This run uses the ASAP7 PDK with modified .lib files. The gates' delay, capacitance and power values were changed, so the results differ from those of the original ASAP7. The other PDK files (.lef, .gds, wire RC) are unchanged.

==> config.mk <==
export PLATFORM = asap7
export DESIGN_NAME = peak_detector
export DESIGN_NICKNAME = d
export VERILOG_FILES = /design/src/rtl/peak_detector.sv
export SDC_FILE = /design/constraint.sdc
export NUM_CORES = 1
export LEC_CHECK = 0
export ABC_AREA = 1
export BUFFER_PORTS_ARGS = -buffer_cell BUFx2_ASAP7_75t_R
export CAP_MARGIN = 30
export CORE_MARGIN = 1
export CORE_UTILIZATION = 45
export CORNER = TC
export DETAILED_ROUTE_END_ITERATION = 12
export MAX_ROUTING_LAYER = M5
export PLACE_DENSITY = 0.76
export SETUP_SLACK_MARGIN = 40.0
export SLEW_MARGIN = 10
export SYNTH_ARGS = -nofsm -noshare
export SYNTH_HDL_FRONTEND = slang
export SYNTH_SLANG_ARGS = --single-unit
export TC_NLDM_LIB_FILES = /design/modified/asap7sc7p5t_AO_RVT_TT_nldm_211120.lib /design/modified/asap7sc7p5t_INVBUF_RVT_TT_nldm_220122.lib /design/modified/asap7sc7p5t_OA_RVT_TT_nldm_211120.lib /design/modified/asap7sc7p5t_SIMPLE_RVT_TT_nldm_211120.lib /design/modified/asap7sc7p5t_SEQ_RVT_TT_nldm_220123.lib
export TNS_END_PERCENT = 1
==> constraint.sdc <==
# times in ps, capacitances in fF
create_clock -name clk -period 670 [get_ports clk]
set_input_delay 33.5 -clock clk [delete_from_list [all_inputs] [get_ports clk]]
set_output_delay 33.5 -clock clk [all_outputs]
set_load 0.5 [all_outputs]
==> src/rtl/peak_detector.sv <==
// Pulse peak detector on a filtered sample stream: finds pulses that rise above a
// programmable threshold and reports each pulse's maximum, its timestamp and pile-up/width flags.
module peak_detector #(
  parameter int unsigned SIZE_FILTER_DATA = 16,
  parameter int unsigned SIZE_TIME        = 32,
  parameter int unsigned SIZE_DEAD        = 8,
  parameter int unsigned MAX_WIDTH        = 255
) (
  input  logic                        clk,
  input  logic                        reset,
  input  logic [SIZE_FILTER_DATA-1:0] input_data,
  input  logic [SIZE_FILTER_DATA-1:0] threshold,
  input  logic [SIZE_DEAD-1:0]        dead_time,
  output logic                        peak_valid,
  output logic [SIZE_FILTER_DATA-1:0] peak_amplitude,
  output logic [SIZE_TIME-1:0]        peak_time,
  output logic [1:0]                  peak_flags,
  output logic                        busy,
  output logic [15:0]                 event_count
);

  localparam int unsigned WCNT_W = $clog2(MAX_WIDTH + 1);

  typedef enum logic [1:0] {IDLE, ARMED, DEAD} state_e;

  state_e                      state_q, state_d;
  logic [SIZE_TIME-1:0]        ts_q, ts_d;
  logic [SIZE_FILTER_DATA-1:0] data_q, data_d;
  logic [SIZE_TIME-1:0]        t_q, t_d;
  logic                        vld_q, vld_d;
  logic                        above_prev_q, above_prev_d;
  logic [SIZE_FILTER_DATA-1:0] max_q, max_d;
  logic [SIZE_TIME-1:0]        tmax_q, tmax_d;
  logic [WCNT_W-1:0]           wcnt_q, wcnt_d;
  logic [SIZE_DEAD-1:0]        dcnt_q, dcnt_d;
  logic                        pend_q, pend_d;
  logic                        peak_valid_q, peak_valid_d;
  logic [SIZE_FILTER_DATA-1:0] amp_q, amp_d;
  logic [SIZE_TIME-1:0]        time_q, time_d;
  logic [1:0]                  flags_q, flags_d;
  logic                        busy_q, busy_d;
  logic [15:0]                 count_q, count_d;

  logic above_c;
  logic rise_c;

  // The first pipelined sample after reset is a reset artefact, not data.
  assign above_c = vld_q && ($signed(data_q) > $signed(threshold));
  assign rise_c  = above_c && !above_prev_q;

  always_comb begin
    state_d      = state_q;
    ts_d         = ts_q + SIZE_TIME'(1);
    data_d       = input_data;
    t_d          = ts_q;
    vld_d        = 1'b1;
    above_prev_d = vld_q ? above_c : 1'b1;
    max_d        = max_q;
    tmax_d       = tmax_q;
    wcnt_d       = wcnt_q;
    dcnt_d       = dcnt_q;
    pend_d       = pend_q;
    peak_valid_d = 1'b0;
    amp_d        = amp_q;
    time_d       = time_q;
    flags_d      = flags_q;
    count_d      = count_q;

    case (state_q)
      IDLE: begin
        if (rise_c) begin
          state_d = ARMED;
          max_d   = data_q;
          tmax_d  = t_q;
          wcnt_d  = WCNT_W'(1);
        end
      end
      ARMED: begin
        // Still above on the exit path can only mean the width limit was hit.
        if (!above_c || (wcnt_q == WCNT_W'(MAX_WIDTH))) begin
          peak_valid_d = 1'b1;
          amp_d        = max_q;
          time_d       = tmax_q;
          flags_d      = {above_c, pend_q};
          count_d      = (count_q == 16'hFFFF) ? count_q : count_q + 16'd1;
          pend_d       = 1'b0;
          dcnt_d       = dead_time;
          state_d      = (dead_time == '0) ? IDLE : DEAD;
        end else begin
          wcnt_d = wcnt_q + WCNT_W'(1);
          if ($signed(data_q) > $signed(max_q)) begin
            max_d  = data_q;
            tmax_d = t_q;
          end
        end
      end
      DEAD: begin
        if (rise_c) pend_d = 1'b1;
        dcnt_d = dcnt_q - SIZE_DEAD'(1);
        if (dcnt_q == SIZE_DEAD'(1)) state_d = IDLE;
      end
      default: state_d = IDLE;
    endcase

    busy_d = (state_d != IDLE);
  end

  always_ff @(posedge clk) begin
    if (reset) begin
      state_q      <= IDLE;
      ts_q         <= '0;
      data_q       <= '0;
      t_q          <= '0;
      vld_q        <= 1'b0;
      above_prev_q <= 1'b1;
      max_q        <= '0;
      tmax_q       <= '0;
      wcnt_q       <= '0;
      dcnt_q       <= '0;
      pend_q       <= 1'b0;
      peak_valid_q <= 1'b0;
      amp_q        <= '0;
      time_q       <= '0;
      flags_q      <= '0;
      busy_q       <= 1'b0;
      count_q      <= '0;
    end else begin
      state_q      <= state_d;
      ts_q         <= ts_d;
      data_q       <= data_d;
      t_q          <= t_d;
      vld_q        <= vld_d;
      above_prev_q <= above_prev_d;
      max_q        <= max_d;
      tmax_q       <= tmax_d;
      wcnt_q       <= wcnt_d;
      dcnt_q       <= dcnt_d;
      pend_q       <= pend_d;
      peak_valid_q <= peak_valid_d;
      amp_q        <= amp_d;
      time_q       <= time_d;
      flags_q      <= flags_d;
      busy_q       <= busy_d;
      count_q      <= count_d;
    end
  end

  assign peak_valid     = peak_valid_q;
  assign peak_amplitude = amp_q;
  assign peak_time      = time_q;
  assign peak_flags     = flags_q;
  assign busy           = busy_q;
  assign event_count    = count_q;

endmodule

==> asap7_excerpts/config.mk <==
# From asap7/config.mk (excerpt)
# The design's config.mk overrides what is set with ?=.
export DONT_USE_CELLS          = *x1p*_ASAP7* *xp*_ASAP7*
export DONT_USE_CELLS          += SDF* ICG*
export IO_PLACER_H             ?= M4
export IO_PLACER_V             ?= M5
export PLACE_DENSITY ?= 0.60
export MIN_ROUTING_LAYER       ?= M2
export MIN_CLK_ROUTING_LAYER   ?= M4
export MAX_ROUTING_LAYER       ?= M7
==> asap7_excerpts/tech.lef <==
# From asap7/lef/asap7_tech_1x_201209.lef (excerpt)
LAYER M1
  TYPE ROUTING ;
  DIRECTION VERTICAL ;
  PITCH 0.036 ;
  WIDTH 0.018 ;
END M1
LAYER M2
  TYPE ROUTING ;
  DIRECTION HORIZONTAL ;
  WIDTH 0.018 ;
  PITCH 0.045 0.036 ;
END M2
LAYER M3
  TYPE ROUTING ;
  DIRECTION VERTICAL ;
  PITCH 0.036 ;
  WIDTH 0.018 ;
END M3
LAYER M4
  TYPE ROUTING ;
  DIRECTION HORIZONTAL ;
  PITCH 0.048 ;
  WIDTH 0.024 ;
END M4
LAYER M5
  TYPE ROUTING ;
  DIRECTION VERTICAL ;
  PITCH 0.048 ;
  WIDTH 0.024 ;
END M5
LAYER M6
  TYPE ROUTING ;
  DIRECTION HORIZONTAL ;
  PITCH 0.064 ;
  WIDTH 0.032 ;
END M6
LAYER M7
  TYPE ROUTING ;
  DIRECTION VERTICAL ;
  PITCH 0.064 ;
  WIDTH 0.032 ;
  TYPE ROUTING ;
  DIRECTION VERTICAL ;
END M7
# From asap7/lef/asap7sc7p5t_28_R_1x_220121a.lef (excerpt)
SITE asap7sc7p5t
  CLASS CORE ;
  SIZE 0.054 BY 0.270 ;
END asap7sc7p5t
==> asap7_excerpts/setRC.tcl <==
# From asap7/setRC.tcl (excerpt)
# kohm/um and fF/um, for estimates until the routed wires are extracted.
set_layer_rc -layer M2 -resistance 4.62311E-02 -capacitance 1.84542E-01
set_layer_rc -layer M3 -resistance 3.63251E-02 -capacitance 1.53955E-01
set_layer_rc -layer M4 -resistance 2.03083E-02 -capacitance 1.89434E-01
set_layer_rc -layer M5 -resistance 1.93005E-02 -capacitance 1.71593E-01
set_layer_rc -layer M6 -resistance 1.18619E-02 -capacitance 1.76146E-01
set_layer_rc -layer M7 -resistance 1.25311E-02 -capacitance 1.47030E-01
set_wire_rc -signal -resistance 3.23151E-02 -capacitance 1.73323E-01
set_wire_rc -clock -resistance 5.13971E-02 -capacitance 1.44549E-01
==> asap7_excerpts/modified/cells.lib <==
/* modified .lib: these are not the original PDK's values */
/* An excerpt, not the whole library; the values are the modified ones that the flow read. Cells:
   for some kinds of gate, the type with the most total area after synthesis of run 1. It also
   covers part of the worst setup path after synthesis of run 1. Delay tables are given for some
   arcs of that path, cut to the rows and columns near its slews and loads. The other tables are
   samples, cut to their first index points. All files have the units and conditions of the first.
   Everything else is left out. */
/* /design/modified/asap7sc7p5t_AO_RVT_TT_nldm_211120.lib (modified) */
library (asap7sc7p5t_AO_RVT_TT_nldm_211120) {
  delay_model : table_lookup;
  capacitive_load_unit (1,ff);
  leakage_power_unit : "1pW";
  time_unit : "1ps";
  voltage_unit : "1V";
  nom_voltage : 0.7;
  lu_table_template (delay_template_7x7_x1) {
    variable_1 : input_net_transition;
    variable_2 : total_output_net_capacitance;
  }
  power_lut_template (power_template_7x7_x1) {
    variable_1 : input_transition_time;
    variable_2 : total_output_net_capacitance;
  }
  cell (AOI21x1_ASAP7_75t_R) {
    area : 0.11664;
    leakage_power () {
      value : 142.194;
    }
    pin (Y) {
      direction : output;
      function : "(!A1 * !B) + (!A2 * !B)";
      max_capacitance : 23.04;
      timing () {
        related_pin : "A2";
        timing_sense : negative_unate;
        timing_type : combinational;
        cell_fall (delay_template_7x7_x1) {
          index_1 ("5, 10, 20");
          index_2 ("0.72, 1.44, 2.88, 5.76, 11.52");
          values ( \
            "6.2488, 7.92939, 11.2391, 17.8093, 30.8888", \
            "7.21964, 8.91136, 12.2294, 18.8009, 31.903", \
            "8.77192, 10.6891, 14.1606, 20.7523, 33.8615" \
          );
        }
      }
      internal_power () {
        related_pin : "B";
        when : "(!A1 * !A2)";
        rise_power (power_template_7x7_x1) {
          index_1 ("5, 10");
          index_2 ("0.36, 0.72, 1.44");
          values ( \
            "0.180096, 0.182899, 0.186318", \
            "0.176018, 0.179503, 0.182656" \
          );
        }
      }
    }
    pin (A1) {
      direction : input;
      capacitance : 0.979018;
    }
    pin (A2) {
      direction : input;
      capacitance : 0.847694;
    }
    pin (B) {
      direction : input;
      capacitance : 0.998246;
    }
  }
}
/* /design/modified/asap7sc7p5t_INVBUF_RVT_TT_nldm_220122.lib (modified) */
library (asap7sc7p5t_INVBUF_RVT_TT_nldm_211120) {
  lu_table_template (delay_template_7x7_x1) {
    variable_1 : input_net_transition;
    variable_2 : total_output_net_capacitance;
  }
  cell (BUFx2_ASAP7_75t_R) {
    area : 0.0729;
    leakage_power () {
      value : 150.069;
    }
    pin (Y) {
      direction : output;
      function : "A";
      max_capacitance : 92.16;
    }
    pin (A) {
      direction : input;
      capacitance : 0.539622;
    }
  }
  cell (BUFx6f_ASAP7_75t_R) {
    area : 0.1458;
    pin (Y) {
      direction : output;
      function : "A";
      max_capacitance : 184.32;
      timing () {
        related_pin : "A";
        timing_sense : positive_unate;
        timing_type : combinational;
        cell_fall (delay_template_7x7_x1) {
          index_1 ("5, 10");
          index_2 ("2.88, 5.76");
          values ( \
            "11.2576, 12.8541", \
            "12.5569, 14.1547" \
          );
        }
      }
    }
    pin (A) {
      direction : input;
      capacitance : 1.2149;
    }
  }
  cell (INVx1_ASAP7_75t_R) {
    area : 0.04374;
    leakage_power () {
      value : 32.23;
    }
    pin (Y) {
      direction : output;
      function : "!A";
      max_capacitance : 46.08;
    }
    pin (A) {
      direction : input;
      capacitance : 0.675722;
    }
  }
  cell (INVx2_ASAP7_75t_R) {
    area : 0.05832;
    pin (Y) {
      direction : output;
      function : "!A";
      max_capacitance : 92.16;
      timing () {
        related_pin : "A";
        timing_sense : negative_unate;
        timing_type : combinational;
        cell_fall (delay_template_7x7_x1) {
          index_1 ("40, 80");
          index_2 ("2.88, 5.76, 11.52");
          values ( \
            "20.2114, 28.3509, 40.6728", \
            "26.8001, 38.1894, 54.7209" \
          );
        }
      }
    }
    pin (A) {
      direction : input;
      capacitance : 1.30016;
    }
  }
}
/* /design/modified/asap7sc7p5t_OA_RVT_TT_nldm_211120.lib (modified) */
library (asap7sc7p5t_OA_RVT_TT_nldm_211120) {
  lu_table_template (delay_template_7x7_x1) {
    variable_1 : input_net_transition;
    variable_2 : total_output_net_capacitance;
  }
  cell (OAI21x1_ASAP7_75t_R) {
    area : 0.11664;
    leakage_power () {
      value : 163.899;
    }
    pin (Y) {
      direction : output;
      function : "(!A1 * !A2) + (!B)";
      max_capacitance : 46.08;
      timing () {
        related_pin : "A1";
        timing_sense : negative_unate;
        timing_type : combinational;
        cell_rise (delay_template_7x7_x1) {
          index_1 ("5, 10");
          index_2 ("0.72, 1.44, 2.88");
          values ( \
            "10.125, 12.9178, 18.4605", \
            "11.6116, 14.4325, 20.0101" \
          );
        }
      }
    }
    pin (A1) {
      direction : input;
      capacitance : 1.05678;
    }
    pin (A2) {
      direction : input;
      capacitance : 0.904872;
    }
    pin (B) {
      direction : input;
      capacitance : 1.18816;
    }
  }
}
/* /design/modified/asap7sc7p5t_SIMPLE_RVT_TT_nldm_211120.lib (modified) */
library (asap7sc7p5t_SIMPLE_RVT_TT_nldm_211120) {
  lu_table_template (delay_template_7x7_x1) {
    variable_1 : input_net_transition;
    variable_2 : total_output_net_capacitance;
  }
  power_lut_template (power_template_7x7_x1) {
    variable_1 : input_transition_time;
    variable_2 : total_output_net_capacitance;
  }
  cell (AND2x2_ASAP7_75t_R) {
    area : 0.08748;
    leakage_power () {
      value : 146.79;
    }
    pin (Y) {
      direction : output;
      function : "(A * B)";
      max_capacitance : 92.16;
      timing () {
        related_pin : "A";
        timing_sense : positive_unate;
        timing_type : combinational;
        cell_rise (delay_template_7x7_x1) {
          index_1 ("10, 20, 40");
          index_2 ("1.44, 2.88");
          values ( \
            "15.2166, 17.85", \
            "16.9183, 19.5471", \
            "19.7163, 22.389" \
          );
        }
      }
    }
    pin (A) {
      direction : input;
      capacitance : 0.488159;
    }
    pin (B) {
      direction : input;
      capacitance : 0.531585;
    }
  }
  cell (MAJx2_ASAP7_75t_R) {
    area : 0.13122;
    leakage_power () {
      value : 230.07;
    }
    pin (Y) {
      direction : output;
      function : "(A * B) + (A * C) + (B * C)";
      max_capacitance : 92.16;
      timing () {
        related_pin : "A";
        timing_sense : positive_unate;
        timing_type : combinational;
        cell_rise (delay_template_7x7_x1) {
          index_1 ("5, 10, 20");
          index_2 ("1.44, 2.88");
          values ( \
            "19.1897, 22.5949", \
            "20.496, 23.8944", \
            "23.3604, 26.7455" \
          );
        }
      }
    }
    pin (A) {
      direction : input;
      capacitance : 0.633475;
    }
    pin (B) {
      direction : input;
      capacitance : 1.19537;
    }
    pin (C) {
      direction : input;
      capacitance : 1.01655;
    }
  }
  cell (NAND3x1_ASAP7_75t_R) {
    area : 0.16038;
    leakage_power () {
      value : 90.0792;
    }
    pin (Y) {
      direction : output;
      function : "(!A) + (!B) + (!C)";
      max_capacitance : 46.08;
      timing () {
        related_pin : "A";
        timing_sense : negative_unate;
        timing_type : combinational;
        cell_rise (delay_template_7x7_x1) {
          index_1 ("5, 10, 20");
          index_2 ("0.72, 1.44");
          values ( \
            "6.51217, 8.65104", \
            "7.61006, 9.76116", \
            "9.85791, 12.0879" \
          );
        }
      }
      internal_power () {
        related_pin : "C";
        rise_power (power_template_7x7_x1) {
          index_1 ("5, 10, 20");
          index_2 ("0.72, 1.44");
          values ( \
            "0.412957, 0.412917", \
            "0.405146, 0.407094", \
            "0.400777, 0.398842" \
          );
        }
      }
    }
    pin (A) {
      direction : input;
      capacitance : 1.35826;
    }
    pin (B) {
      direction : input;
      capacitance : 1.32335;
    }
    pin (C) {
      direction : input;
      capacitance : 1.2684;
    }
  }
  cell (NOR2x1_ASAP7_75t_R) {
    area : 0.08748;
    leakage_power () {
      value : 75.4978;
    }
    pin (Y) {
      direction : output;
      function : "(!A * !B)";
      max_capacitance : 46.08;
      timing () {
        related_pin : "A";
        timing_sense : negative_unate;
        timing_type : combinational;
        cell_rise (delay_template_7x7_x1) {
          index_1 ("5, 10, 20");
          index_2 ("0.72, 1.44, 2.88");
          values ( \
            "11.2054, 14.5927, 21.2658", \
            "13.0207, 16.4348, 23.1426", \
            "15.903, 19.702, 26.4458" \
          );
        }
      }
    }
    pin (A) {
      direction : input;
      capacitance : 1.17159;
    }
    pin (B) {
      direction : input;
      capacitance : 1.1901;
    }
  }
  cell (OR2x2_ASAP7_75t_R) {
    area : 0.08748;
    leakage_power () {
      value : 187.733;
    }
    pin (Y) {
      direction : output;
      function : "(A) + (B)";
      max_capacitance : 92.16;
      timing () {
        related_pin : "A";
        timing_sense : positive_unate;
        timing_type : combinational;
        cell_rise (delay_template_7x7_x1) {
          index_1 ("5, 10");
          index_2 ("1.44, 2.88");
          values ( \
            "15.139, 17.8995", \
            "16.5825, 19.356" \
          );
        }
      }
    }
    pin (A) {
      direction : input;
      capacitance : 0.435777;
    }
    pin (B) {
      direction : input;
      capacitance : 0.447857;
    }
  }
  cell (XOR2x2_ASAP7_75t_R) {
    area : 0.16038;
    leakage_power () {
      value : 160.328;
    }
    pin (Y) {
      direction : output;
      function : "(A * !B) + (!A * B)";
      max_capacitance : 92.16;
      timing () {
        related_pin : "A";
        timing_sense : positive_unate;
        timing_type : combinational;
        when : "!B";
        cell_rise (delay_template_7x7_x1) {
          index_1 ("5, 10");
          index_2 ("1.44, 2.88");
          values ( \
            "16.798, 19.6469", \
            "17.6777, 20.5247" \
          );
        }
      }
    }
    pin (A) {
      direction : input;
      capacitance : 0.755086;
    }
    pin (B) {
      direction : input;
      capacitance : 0.797065;
    }
  }
}
/* /design/modified/asap7sc7p5t_SEQ_RVT_TT_nldm_220123.lib (modified) */
library (asap7sc7p5t_SEQ_RVT_TT_nldm_220123) {
  lu_table_template (delay_template_7x7) {
    variable_1 : input_net_transition;
    variable_2 : total_output_net_capacitance;
  }
  power_lut_template (passive_power_template_7x1) {
    variable_1 : input_transition_time;
  }
  cell (DFFHQNx1_ASAP7_75t_R) {
    area : 0.2916;
    leakage_power () {
      value : 147.032;
    }
    pin (QN) {
      direction : output;
      function : "IQN";
      max_capacitance : 46.08;
      timing () {
        related_pin : "CLK";
        timing_sense : non_unate;
        timing_type : rising_edge;
        cell_rise (delay_template_7x7) {
          index_1 ("5, 10");
          index_2 ("2.88, 5.76");
          values ( \
            "72.8278, 89.063", \
            "74.9419, 91.175" \
          );
        }
      }
    }
    pin (CLK) {
      direction : input;
      capacitance : 0.512715;
      internal_power () {
        when : "(!D * !QN)";
        fall_power (passive_power_template_7x1) {
          index_1 ("5, 10");
          values ( \
            "0.355779, 0.353651" \
          );
        }
      }
    }
    pin (D) {
      direction : input;
      capacitance : 0.603528;
    }
    ff (IQN,IQNN) {
      clocked_on : "CLK";
      next_state : "!D";
    }
  }
}
Results with the modified .lib:
== After elaboration in Yosys (flattened, before gate mapping) ==
Cells that the tools add are included.
Word-level totals
  input port bits: 42
  output and inout bits: 68
  register bits: 217
  logic and storage cells: 77
Operators by class
  eq/ne operators: 10
  bitwise operators: 3
  add/subtract/negate cells: 4
  order comparisons: 2
  multiplexer cells: 23
  reductions and logical operators: 18
Operators by type and width (number)
  $mux 32: 3
  $pmux 32 s2: 1
  $mux 16: 3
  $add 32x1->32 const B: 1
  $gt 16x16->1: 2
  $pmux 16 s2: 1
  $pmux 8 s2: 2
  $mux 8: 3
  $add 16x1->16 const B: 1
  $eq 16x16->1 const B: 1
  $ne 2x2->1 const B: 5
  $reduce_and 3->1: 3
  $add 8x1->8 const B: 1
  $eq 8x1->1 const B: 1
  $eq 8x8->1 const B: 1
  $logic_not 8->1: 1
  $mux 2: 4
  $sub 8x1->8 const B: 1
  $pmux 2 s3: 1
  $reduce_bool 2->1: 3
  $mux 1: 4
  $reduce_and 2->1: 2
  $reduce_and 4->1: 1
  $reduce_or 2->1: 2
  other kinds (8): 12

== Depth between registers and ports, before layout ==
Gate-level depths: netlist of run 1.
  word-level depth: 7
  mapped depth: 16
  mapped depth without buffers: 14

== Worst setup path after synthesis of run 1 ==
OpenSTA, ideal clock, no wires.
  path kind: register -> register
  start point: register data_q[1]
  end point: register max_q[10]
  path buffers: 3
  required time: 656.3 ps
  slack: 361.1 ps
  cell stages (with the launch flop): 17
  data arrival time: 295.1 ps
  path through: DFFHQNx1 -> INVx2 -> NAND2x1 -> AND2x2 -> AOI21x1 -> NAND2x1 -> NAND2x1 -> NAND2x1 -> NAND2x2 -> NAND3x1 -> AOI21x1 -> AND2x2 -> BUFx6f -> BUFx12f -> BUFx12f -> NAND3x1 -> AND2x4
On the way
  word-level cells in the longest chain between the ends: 6
  elaborated cells between the ends (all ways): 10
  those cells by class: 2 x order compare; 3 x eq/ne; 5 x reduce/logical
Ends and longest elaborated chain
  start, declared: RTL line 28  | logic [SIZE_FILTER_DATA-1:0] data_q, data_d;
  start signal, assigned: RTL line 130  | data_q <= data_d;
  $gt 16x16->1: RTL line 48  | assign above_c = vld_q && ($signed(data_q) > $signed(threshold));
  $logic_and 1x1->1: RTL line 48
  $logic_not 1->1: RTL line 80  | if (!above_c || (wcnt_q == WCNT_W'(MAX_WIDTH))) begin
  $logic_or 1x1->1: RTL line 80
  $ne 2x2->1 (no line)
  $reduce_and 4->1 (no line) (*)
  end signal, assigned: RTL line 134  | max_q <= max_d;
  end, declared: RTL line 32  | logic [SIZE_FILTER_DATA-1:0] max_q, max_d;
Every way passes the cells marked *; elsewhere a longest branch is shown, timed or not.
A chain may end at the register's enable or synchronous reset.

== Final worst setup path of run 1 ==
  start point: register data_q[1]
  end point: register time_q[28], in the netlist peak_time[28]
On the way
  word-level cells in the longest chain between the ends: 5
Ends and longest elaborated chain
  $gt 16x16->1: RTL line 48
  $logic_and 1x1->1: RTL line 48
  $logic_not 1->1: RTL line 80
  $logic_or 1x1->1: RTL line 80
  $reduce_and 2->1 (no line)
  end signal, assigned: RTL line 141  | time_q <= time_d;
  end, declared: RTL line 39  | logic [SIZE_TIME-1:0] time_q, time_d;
Every way passes these cells.

== Use of the excerpt's cells after synthesis of run 1 ==
Instances and area
  DFFHQNx1: number 217, area of all instances 63.277 µm²
  AOI21x1: number 146, area of all instances 17.029 µm²
  NAND3x1: number 67, area of all instances 10.745 µm²
  AND2x2: number 104, area of all instances 9.098 µm²
  INVx1: number 130, area of all instances 5.686 µm²
  NOR2x1: number 62, area of all instances 5.424 µm²
  XOR2x2: number 27, area of all instances 4.330 µm²
  BUFx2: number 49, area of all instances 3.572 µm²
  OAI21x1: number 16, area of all instances 1.866 µm²
  OR2x2: number 16, area of all instances 1.400 µm²
  MAJx2: number 3, area of all instances 0.394 µm²
  INVx2: number 6, area of all instances 0.350 µm²
  BUFx6f: number 2, area of all instances 0.292 µm²
  types not in the excerpt (23): number 298, area of all instances 29.904 µm²
  all cells: number 1143, area of all instances 153.367 µm²

== Slew, load and delay along the worst setup path after synthesis of run 1 ==
OpenSTA, ideal clock, no wires.
Launch
  path kind: register -> register
  launch clock arrival: 0.0 ps
Arcs
  DFFHQNx1: pins CLK to QN, transitions rise to rise, input slew 0.0 ps, fanout 4, output load 4.52 fF, arc delay 80.0 ps
  INVx2: pins A to Y, transitions rise to fall, input slew 61.8 ps, fanout 3, output load 3.08 fF, arc delay 24.5 ps
  NAND2x1: pins A to Y, transitions fall to rise, input slew 27.6 ps, fanout 2, output load 1.53 fF, arc delay 14.5 ps
  AND2x2: pins A to Y, transitions rise to rise, input slew 16.1 ps, fanout 1, output load 0.85 fF, arc delay 15.2 ps
  AOI21x1: pins A2 to Y, transitions rise to fall, input slew 6.9 ps, fanout 1, output load 1.00 fF, arc delay 7.3 ps
  NAND2x1: pins A to Y, transitions fall to rise, input slew 11.8 ps, fanout 1, output load 1.04 fF, arc delay 9.4 ps
  NAND2x1: pins B to Y, transitions rise to fall, input slew 11.1 ps, fanout 1, output load 1.04 fF, arc delay 6.3 ps
  NAND2x1: pins B to Y, transitions fall to rise, input slew 7.3 ps, fanout 1, output load 2.14 fF, arc delay 10.1 ps
  NAND2x2: pins B to Y, transitions rise to fall, input slew 17.1 ps, fanout 3, output load 3.16 fF, arc delay 8.6 ps
  NAND3x1: pins A to Y, transitions fall to rise, input slew 10.3 ps, fanout 1, output load 0.85 fF, arc delay 8.1 ps
  AOI21x1: pins A2 to Y, transitions rise to fall, input slew 16.5 ps, fanout 10, output load 7.10 fF, arc delay 23.1 ps
  AND2x2: pins B to Y, transitions fall to fall, input slew 43.6 ps, fanout 1, output load 1.21 fF, arc delay 22.7 ps
  BUFx6f: pins A to Y, transitions fall to fall, input slew 7.5 ps, fanout 4, output load 5.03 fF, arc delay 13.1 ps
  BUFx12f: pins A to Y, transitions fall to fall, input slew 7.4 ps, fanout 10, output load 14.27 fF, arc delay 14.5 ps
  BUFx12f: pins A to Y, transitions fall to fall, input slew 9.9 ps, fanout 10, output load 13.58 fF, arc delay 15.0 ps
  NAND3x1: pins A to Y, transitions fall to rise, input slew 9.6 ps, fanout 1, output load 1.03 fF, arc delay 8.5 ps
  AND2x4: pins A to Y, transitions rise to rise, input slew 19.1 ps, fanout 1, output load 0.60 fF, arc delay 14.2 ps
At the end point
  data arrival time: 295.1 ps
  required time: 656.3 ps
  slack: 361.1 ps

Results with the modified .lib:
==> results of run 1 <==
## synthesized netlist by cell type (all sizes together)
cell	count
OAI21	16
AND2	115
OAI22	1
MAJ	3
AOI22	2
XNOR2	15
XOR2	28
OA21	5
NAND3	67
NOR2	62
NAND2	95
AND3	52
OR2	16
OR3	13
AO21	72
DFFHQN	217
AO32	1
INV	137
OR5	2
OR4	2
AOI21	146
OA22	1
BUF	61
AND4	5
AOI211	9
## metal layers
metal	part of all wire (%)	track usage, %
M2	41	16.13
M3	49	14.55
M4	6.6	1.737
M5	3.9	1.958
M6	0	-
M7	0	-
## placed cells by master (no fill, tap or decap)
master,n
BUFx3,4
AND4x1,5
INVx3,1
BUFx6f,1
DFFHQNx1,217
OA22x2,1
XOR2x2,27
INVx1,129
OAI21x1,16
AND3x2,1
AND2x2,104
OAI22x1,1
OR2x2,16
BUFx4,4
NOR2x1,62
OR3x1,13
AOI21x1,146
AND3x4,1
XNOR2x2,15
OR4x1,2
AOI22x1,2
BUFx4f,11
NAND2x1,92
BUFx8,24
AO32x1,1
XOR2x1,1
INVx2,9
AOI211x1,9
OR5x1,2
BUFx2,174
NAND3x1,67
NAND2x2,3
AND3x1,50
MAJx2,3
AO21x1,72
OA21x2,5
AND2x4,11
## repair_timing
action                                  CTS  global route
endpoints found under the setup margin    0             0
endpoints found under the hold margin    24             0
hold buffers                             59             0
setup buffers                             0             0
## worst max-delay path by stage
stage,endpoint,cells after the start,slack [ps],startpoint
2_1_floorplan,max_q[10],16,361,data_q[1]
3_3_place_gp,peak_time[30],13,184,data_q[1]
3_5_place_dp,peak_time[28],13,177,data_q[1]
4_1_cts,peak_time[22],13,177,data_q[1]
5_1_grt,peak_time[2],13,154,data_q[1]
6_report,peak_time[28],13,169,data_q[1]
## power by group through the flow
stage	Combinational, mW	Clock (mW)	Sequential (mW)
floorplan	0.0857	0	0.274
global placement	0.0968	0	0.276
detailed placement	0.0975	0	0.277
CTS	0.104	0.316	0.271
global route	0.109	0.330	0.272
finish	0.103	0.312	0.271
## sequential cells by signal, summed over array words and instances, names as in the netlist
name	flops
peak_time	32
max_q	16
t_q	32
above_prev_q	1
dcnt_q	8
peak_valid	1
vld_q	1
state_q	2
t_d	32
tmax_q	32
event_count	16
pend_q	1
peak_flags	2
busy	1
data_q	16
peak_amplitude	16
wcnt_q	8
## cell families (layout without fill, tap and decap cells)
| family | after synthesis | in the layout | synth area share [%] |
|---|---|---|---|
| XOR/XNOR | 43 | 43 | 4.506 |
| buffers and inverters | 198 | 357 | 7.358 |
| adder cells (fa/ha/maj) | 3 | 3 | 0.2567 |
| AND/OR/NAND/NOR | 429 | 429 | 28.38 |
| AO/OA/AOI/OAI | 253 | 253 | 18.24 |
| flip-flops | 217 | 217 | 41.26 |
## worst max-delay path, cell delays in order, from the launching register on
cell,delay (ps)
DFFHQNx1,85
INVx2,30
NAND2x1,11
AND2x2,15
AOI21x1,10
NAND2x1,7
NAND2x1,8
NAND2x1,9
NAND2x2,10
NAND3x1,12
NAND2x2,71
INVx3,86
BUFx3,45
AOI21x1,24
## per-stage QoR
stage               util [%]  instance area (sq um)  hold WS, ps  power, mW  std cells
floorplan                  -                  153.4        32.64     0.3598       1143
global placement       47.52                  160.6        45.40     0.3730       1332
detailed placement     47.52                  160.6        45.45     0.3741       1332
CTS                    50.69                  171.4        2.940     0.6907       1438
global route           50.69                  171.4        2.654     0.7101       1438
finish                 50.69                  171.4        5.892     0.6849       1438
## cell type report
class                      count  area [sq um]  area share, %
clock buffer                  45         6.299          3.676
sequential                   217         63.28          36.93
inverter                     137         6.124          3.574
timing repair buffer         173         12.77          7.453
clock inverter                 2        0.1166        0.06807
multi-input combinational    728         78.80          45.99
tap                          136         3.966          2.314
==> run summary, run 1 <==
Outcome - finished clean
Nets - 1326
Synth top area cells - DFFHQNx1, AOI21x1, NAND3x1
Vias in the first global route - 8945
Routed Wire Length - 2.402 mm
Fin. max-slew vios - 0
Largest net degree at the start of global routing - 92
Sequential share of the synthesized area - 41.26%
R2R setup slack - 169 ps
CTS tree - done
Routed via count - 9212
Area growth, synth to finish - 11.73%
GR Util All Layers - 9.206%
H-tree levels - 1
Setup Crit Path Kind - flip-flop to flip-flop
Tcrit/Tclk final - 74.76%
DR WL/cell - 1.670 um
Die ar. - 418.7 sq um
DRT Pass-1 Iters - 4
Syn nets - 1185
CTS-repair resized insts - 0
Crit path arrival time - 546 ps
Comb power frac - 15.0%
Synth warn - 1
Pint - 0.4727 mW
Residual DRC count - 0
Synth Instances - 1143
Top-area cell type share of the netlist area - 41.26%
Tmin final - 500.9 ps
Initial Util - 45.36%
Unrepaired setup endpoints after global routing - false
Max_cap viols - 0
Sw Pwr - 0.2121 mW
Cell area after synthesis - 153.4 sq um
Peak supply drop - 1.271 mV
Hold Path Stages - 5
Fraction of layout cells with a size suffix above 1 - 31.87%
Clk pwr share - 45.5%
Die Ht - 20.46 um
Sequential power share - 39.5%
Syn Area/Cell - 0.1342 sq um
CP required - 715 ps
CTS buffer count - 27
GP Congestion - 0.6104
Row count - 68
Startpoint types - flip-flop
DR iter-0 viols - 161
Critical-path maximum fanout - 71
M4 routed WL - 158 um
Relative slew slack - 24.76%
Fmax - 1996 MHz
Yosys top cell by area - DFFHQNx1
Gr ovfl total - 0
Post-route ant nets - 0
Tightest Pin Transition - 240.8 ps
Ant diodes - 0
Final WS setup - 169.1 ps
First-pass GRT wire length - 4.007 mm
Sw Ratio - 30.96%
Port Buffers - 109
Clock tree sinks - 217
WHS Endpoint - dcnt_q[0]
Final Hold Viols - 0
Clock latency on the worst-skew pair - 67 ps
Io pins - 110
Leakage power - 134.4 nW
# setup viols final - 0
Clock-pin slew on the worst setup and hold paths - 11 ps
Pre-CTS WS - 177.2 ps
Path depth of the worst reg2reg path - 13
Vias per cell - 6.406
M2 WL - 979 um
Max Buffers Root-to-Sink - 3
Root buf cell - BUFx4
Crit end category - flip-flop
Chip width - 20.46 um
Pwr dens - 3997 mW/mm^2
Reg2reg end - peak_time[28]
M3 Wirelength - 1.170 mm
Synth unique cells - 36
Total core area - 338.1 sq um
Hold path start - dead_time[0]
Setup TNS - 0 ps
Worst R2R Start - data_q[1]
Flip-flop and latch count after synthesis - 217
Fill cells - 1607
Type of the tightest min-delay check - input port to flip-flop
DP Wirelength - 1.626 mm
Clock skew - 5.272 ps
Note: power is estimated with default switching activity, not from simulation.
==> run 2: changes to the inputs <==
clock period = 523 ps   (was 670 ps; I/O delays follow)
Results with the modified .lib:
==> run summary, run 2 (synthesized netlist as in run 1, its figures left out) <==
Fill cells - 1689 (+5.1%)
Tightest Pin Transition - 160.5 ps (-80.23 ps)
Vias per cell - 6.474 (+1.1%)
Crit end category - flip-flop
CTS-repair resized insts - 0 (unchanged)
Chip width - 20.46 um (unchanged)
Root buf cell - BUFx4
Unrepaired setup endpoints after global routing - false
Sw Pwr - 0.2742 mW (+29%)
Routed via count - 9459 (+2.7%)
DR iter-0 viols - 194 (+20%)
Fraction of layout cells with a size suffix above 1 - 33.06% (+1.2 points)
Placed cell count - 1337 (+0.38%)
DP Wirelength - 1.686 mm (+3.7%)
Worst R2R Start - data_q[1]
Vias in the first global route - 9101 (+1.7%)
Clk pwr share - 44.3% (-1.2 points)
Setup TNS - 0 ps (unchanged)
CTS buffer count - 27 (unchanged)
Residual DRC count - 0 (unchanged)
Path depth of the worst reg2reg path - 14 (+1)
Post-route ant nets - 0 (unchanged)
Leakage power - 137.1 nW (+2.0%)
Hold path start - input_data[1]
Tcrit/Tclk final - 71.79% (-3.0 points)
Setup Crit Path Kind - flip-flop to flip-flop
GP Congestion - 0.5966 (-2.3%)
Final non-filler cell total - 1461 (+1.6%)
Cell mode on critical path - NAND2x1
Routed Wire Length - 2.459 mm (+2.4%)
Peak supply drop - 1.783 mV (+40%)
Largest net degree at the start of global routing - 69 (-25%)
CTS tree - done
Sw Ratio - 31.71% (+0.75 points)
Area growth, synth to finish - 12.99%
CP required - 575 ps (-140 ps)
WHS Endpoint - data_q[1]
Gr ovfl total - 0 (unchanged)
H-tree levels - 1 (unchanged)
Clock latency on the worst-skew pair - 68 ps (about the same)
Sequential power share - 40.1% (+0.6 points)
Crit path arrival time - 427 ps (-119 ps)
Nets - 1351 (+1.9%)
Relative slew slack - 49.83% (+25 points)
Ant diodes - 0 (unchanged)
Max_cap viols - 0 (unchanged)
Setup Fix Bufs, Post-CTS - 0 (unchanged)
# setup viols final - 0 (unchanged)
Die ar. - 418.7 sq um (unchanged)
Reg2reg end - tmax_q[7]
Pint - 0.5904 mW (+25%)
Critical-path maximum fanout - 22 (-69%)
Type of the tightest min-delay check - input port to flip-flop
Max Buffers Root-to-Sink - 3 (unchanged)
CP Cell Sequence - INVx2 -> NAND2x1 -> AND2x2 -> AOI21x1 -> NAND2x1 -> NAND2x1 -> NAND2x1 -> NAND2x2 -> NAND3x1 -> AOI21x1 -> AND2x2 -> BUFx6f -> NAND3x1 -> AND2x2
Final Hold Viols - 0 (unchanged)
First-pass GRT wire length - 4.175 mm (+4.2%)
Io pins - 110 (unchanged)
Total power - 0.8648 mW (+26%)
CP max stage cell - DFFHQNx1
Pwr dens - 4991 mW/mm^2 (+25%)
Worst Path Buf+Inv - 2 (-1)
Startpoint types - flip-flop
Most frequent cells in the layout - DFFHQNx1, BUFx2, AOI21x1, INVx1, AND2x2
DRT Pass-1 Iters - 4 (unchanged)
Total core area - 338.1 sq um (unchanged)
Comb power frac - 15.6% (+0.6 points)
Die Ht - 20.46 um (unchanged)
Fmax - 2663 MHz (+33%)
DR WL/cell - 1.683 um (+0.76%)
Commonest non-fill, non-tap cell in the layout - DFFHQNx1
R2R setup slack - 148 ps (-22 ps)
M2 WL - 1.026 mm (+4.8%)
Crit path max-delay family - simple AND/OR/NAND/NOR gates
Hold bufs inserted after CTS - 77 (+31%)
Outcome - finished clean
Tmin final - 375.5 ps (-125.4 ps)
Fin. max-slew vios - 0 (unchanged)
Largest stage delay, worst path - 87 ps (about the same)
M3 Wirelength - 1.183 mm (+1.1%)
Port Buffers - 109 (unchanged)
Hold Path Stages - 5 (unchanged)
M4 routed WL - 161 um (+1.9%)
Clock skew - 6.741 ps (+1.469 ps)
GR Util All Layers - 9.556% (+0.35 points)
Row count - 68 (unchanged)
Initial Util - 45.36% (unchanged)
Clock-pin slew on the worst setup and hold paths - 12 ps (+2 ps)
Clock tree sinks - 217 (unchanged)
[run 2: changes by cell type in the layout (fill, tap and decap cells not counted)]
| cell | change |
|---|---|
| BUFx2 | +18 |
| BUFx4f | -5 |
| BUFx3 | +4 |
| INVx2 | +2 |
| INVx3 | +2 |
| BUFx24 | +1 |
| BUFx6f | +1 |
[run 2: worst max-delay path by stage]
stage / to / cells after the start / from
finish: tmax_q[7] / 14 / data_q[1]
detailed placement: wcnt_q[0] / 11 / wcnt_q[0]
CTS: max_q[12] / 14 / data_q[1]
global route: tmax_q[3] / 14 / data_q[1]
floorplan: max_q[10] / 16 / data_q[1]
global placement: wcnt_q[0] / 11 / wcnt_q[0]
[run 2: worst register-to-register path: cells and delay by family, from the launching register on]
kind	cells	stage delay, ps
and+or+nand+nor	10	170
DFF	1	87
buffers and inverters	2	70
AOI/OAI and AO/OA	2	33
[run 2: per-layer routing]
metal,up-vias,global-route usage (%),part of all wire (%)
M2,5057,17.26,42
M1,3999,-,-
M5,0,1.968,3.6
M4,93,1.709,6.5
M6,0,-,0
M3,310,14.78,48
M7,-,-,0
[run 2: cell type report]
class / instances / area [sq um] / share of cell area (%)
Inverter: 137 / 6.124 / 3.534
Tap cell: 136 / 3.966 / 2.289
Timing Repair Buffer: 198 / 15.09 / 8.708
Multi-Input combinational cell: 728 / 78.80 / 45.48
Clock buffer: 39 / 5.642 / 3.256
Clock inverter: 6 / 0.3791 / 0.2188
Sequential cell: 217 / 63.28 / 36.52
[run 2: power groups by stage]
stage          Clock [mW]  Sequential (mW)  Combinational, mW
4_1_cts             0.389            0.347              0.135
3_3_place_gp            0            0.354              0.124
6_report            0.383            0.347              0.135
3_5_place_dp            0            0.354              0.125
2_1_floorplan           0            0.351              0.110
5_1_grt             0.406            0.348              0.143
[run 2: per-stage QoR]
stage / utilization (%) / setup WS, ps / area (sq um) / hold slack (ps)
6_report: 51.25 / 147.5 / 173.3 / 3.242
5_1_grt: 51.25 / 135.7 / 173.3 / 0.4388
4_1_cts: 51.10 / 147.5 / 172.8 / 0.3594
3_5_place_dp: 47.66 / 145.7 / 161.1 / 38.09
3_3_place_gp: 47.66 / 151.9 / 161.1 / 38.04
2_1_floorplan: - / 214.1 / 153.4 / 25.29
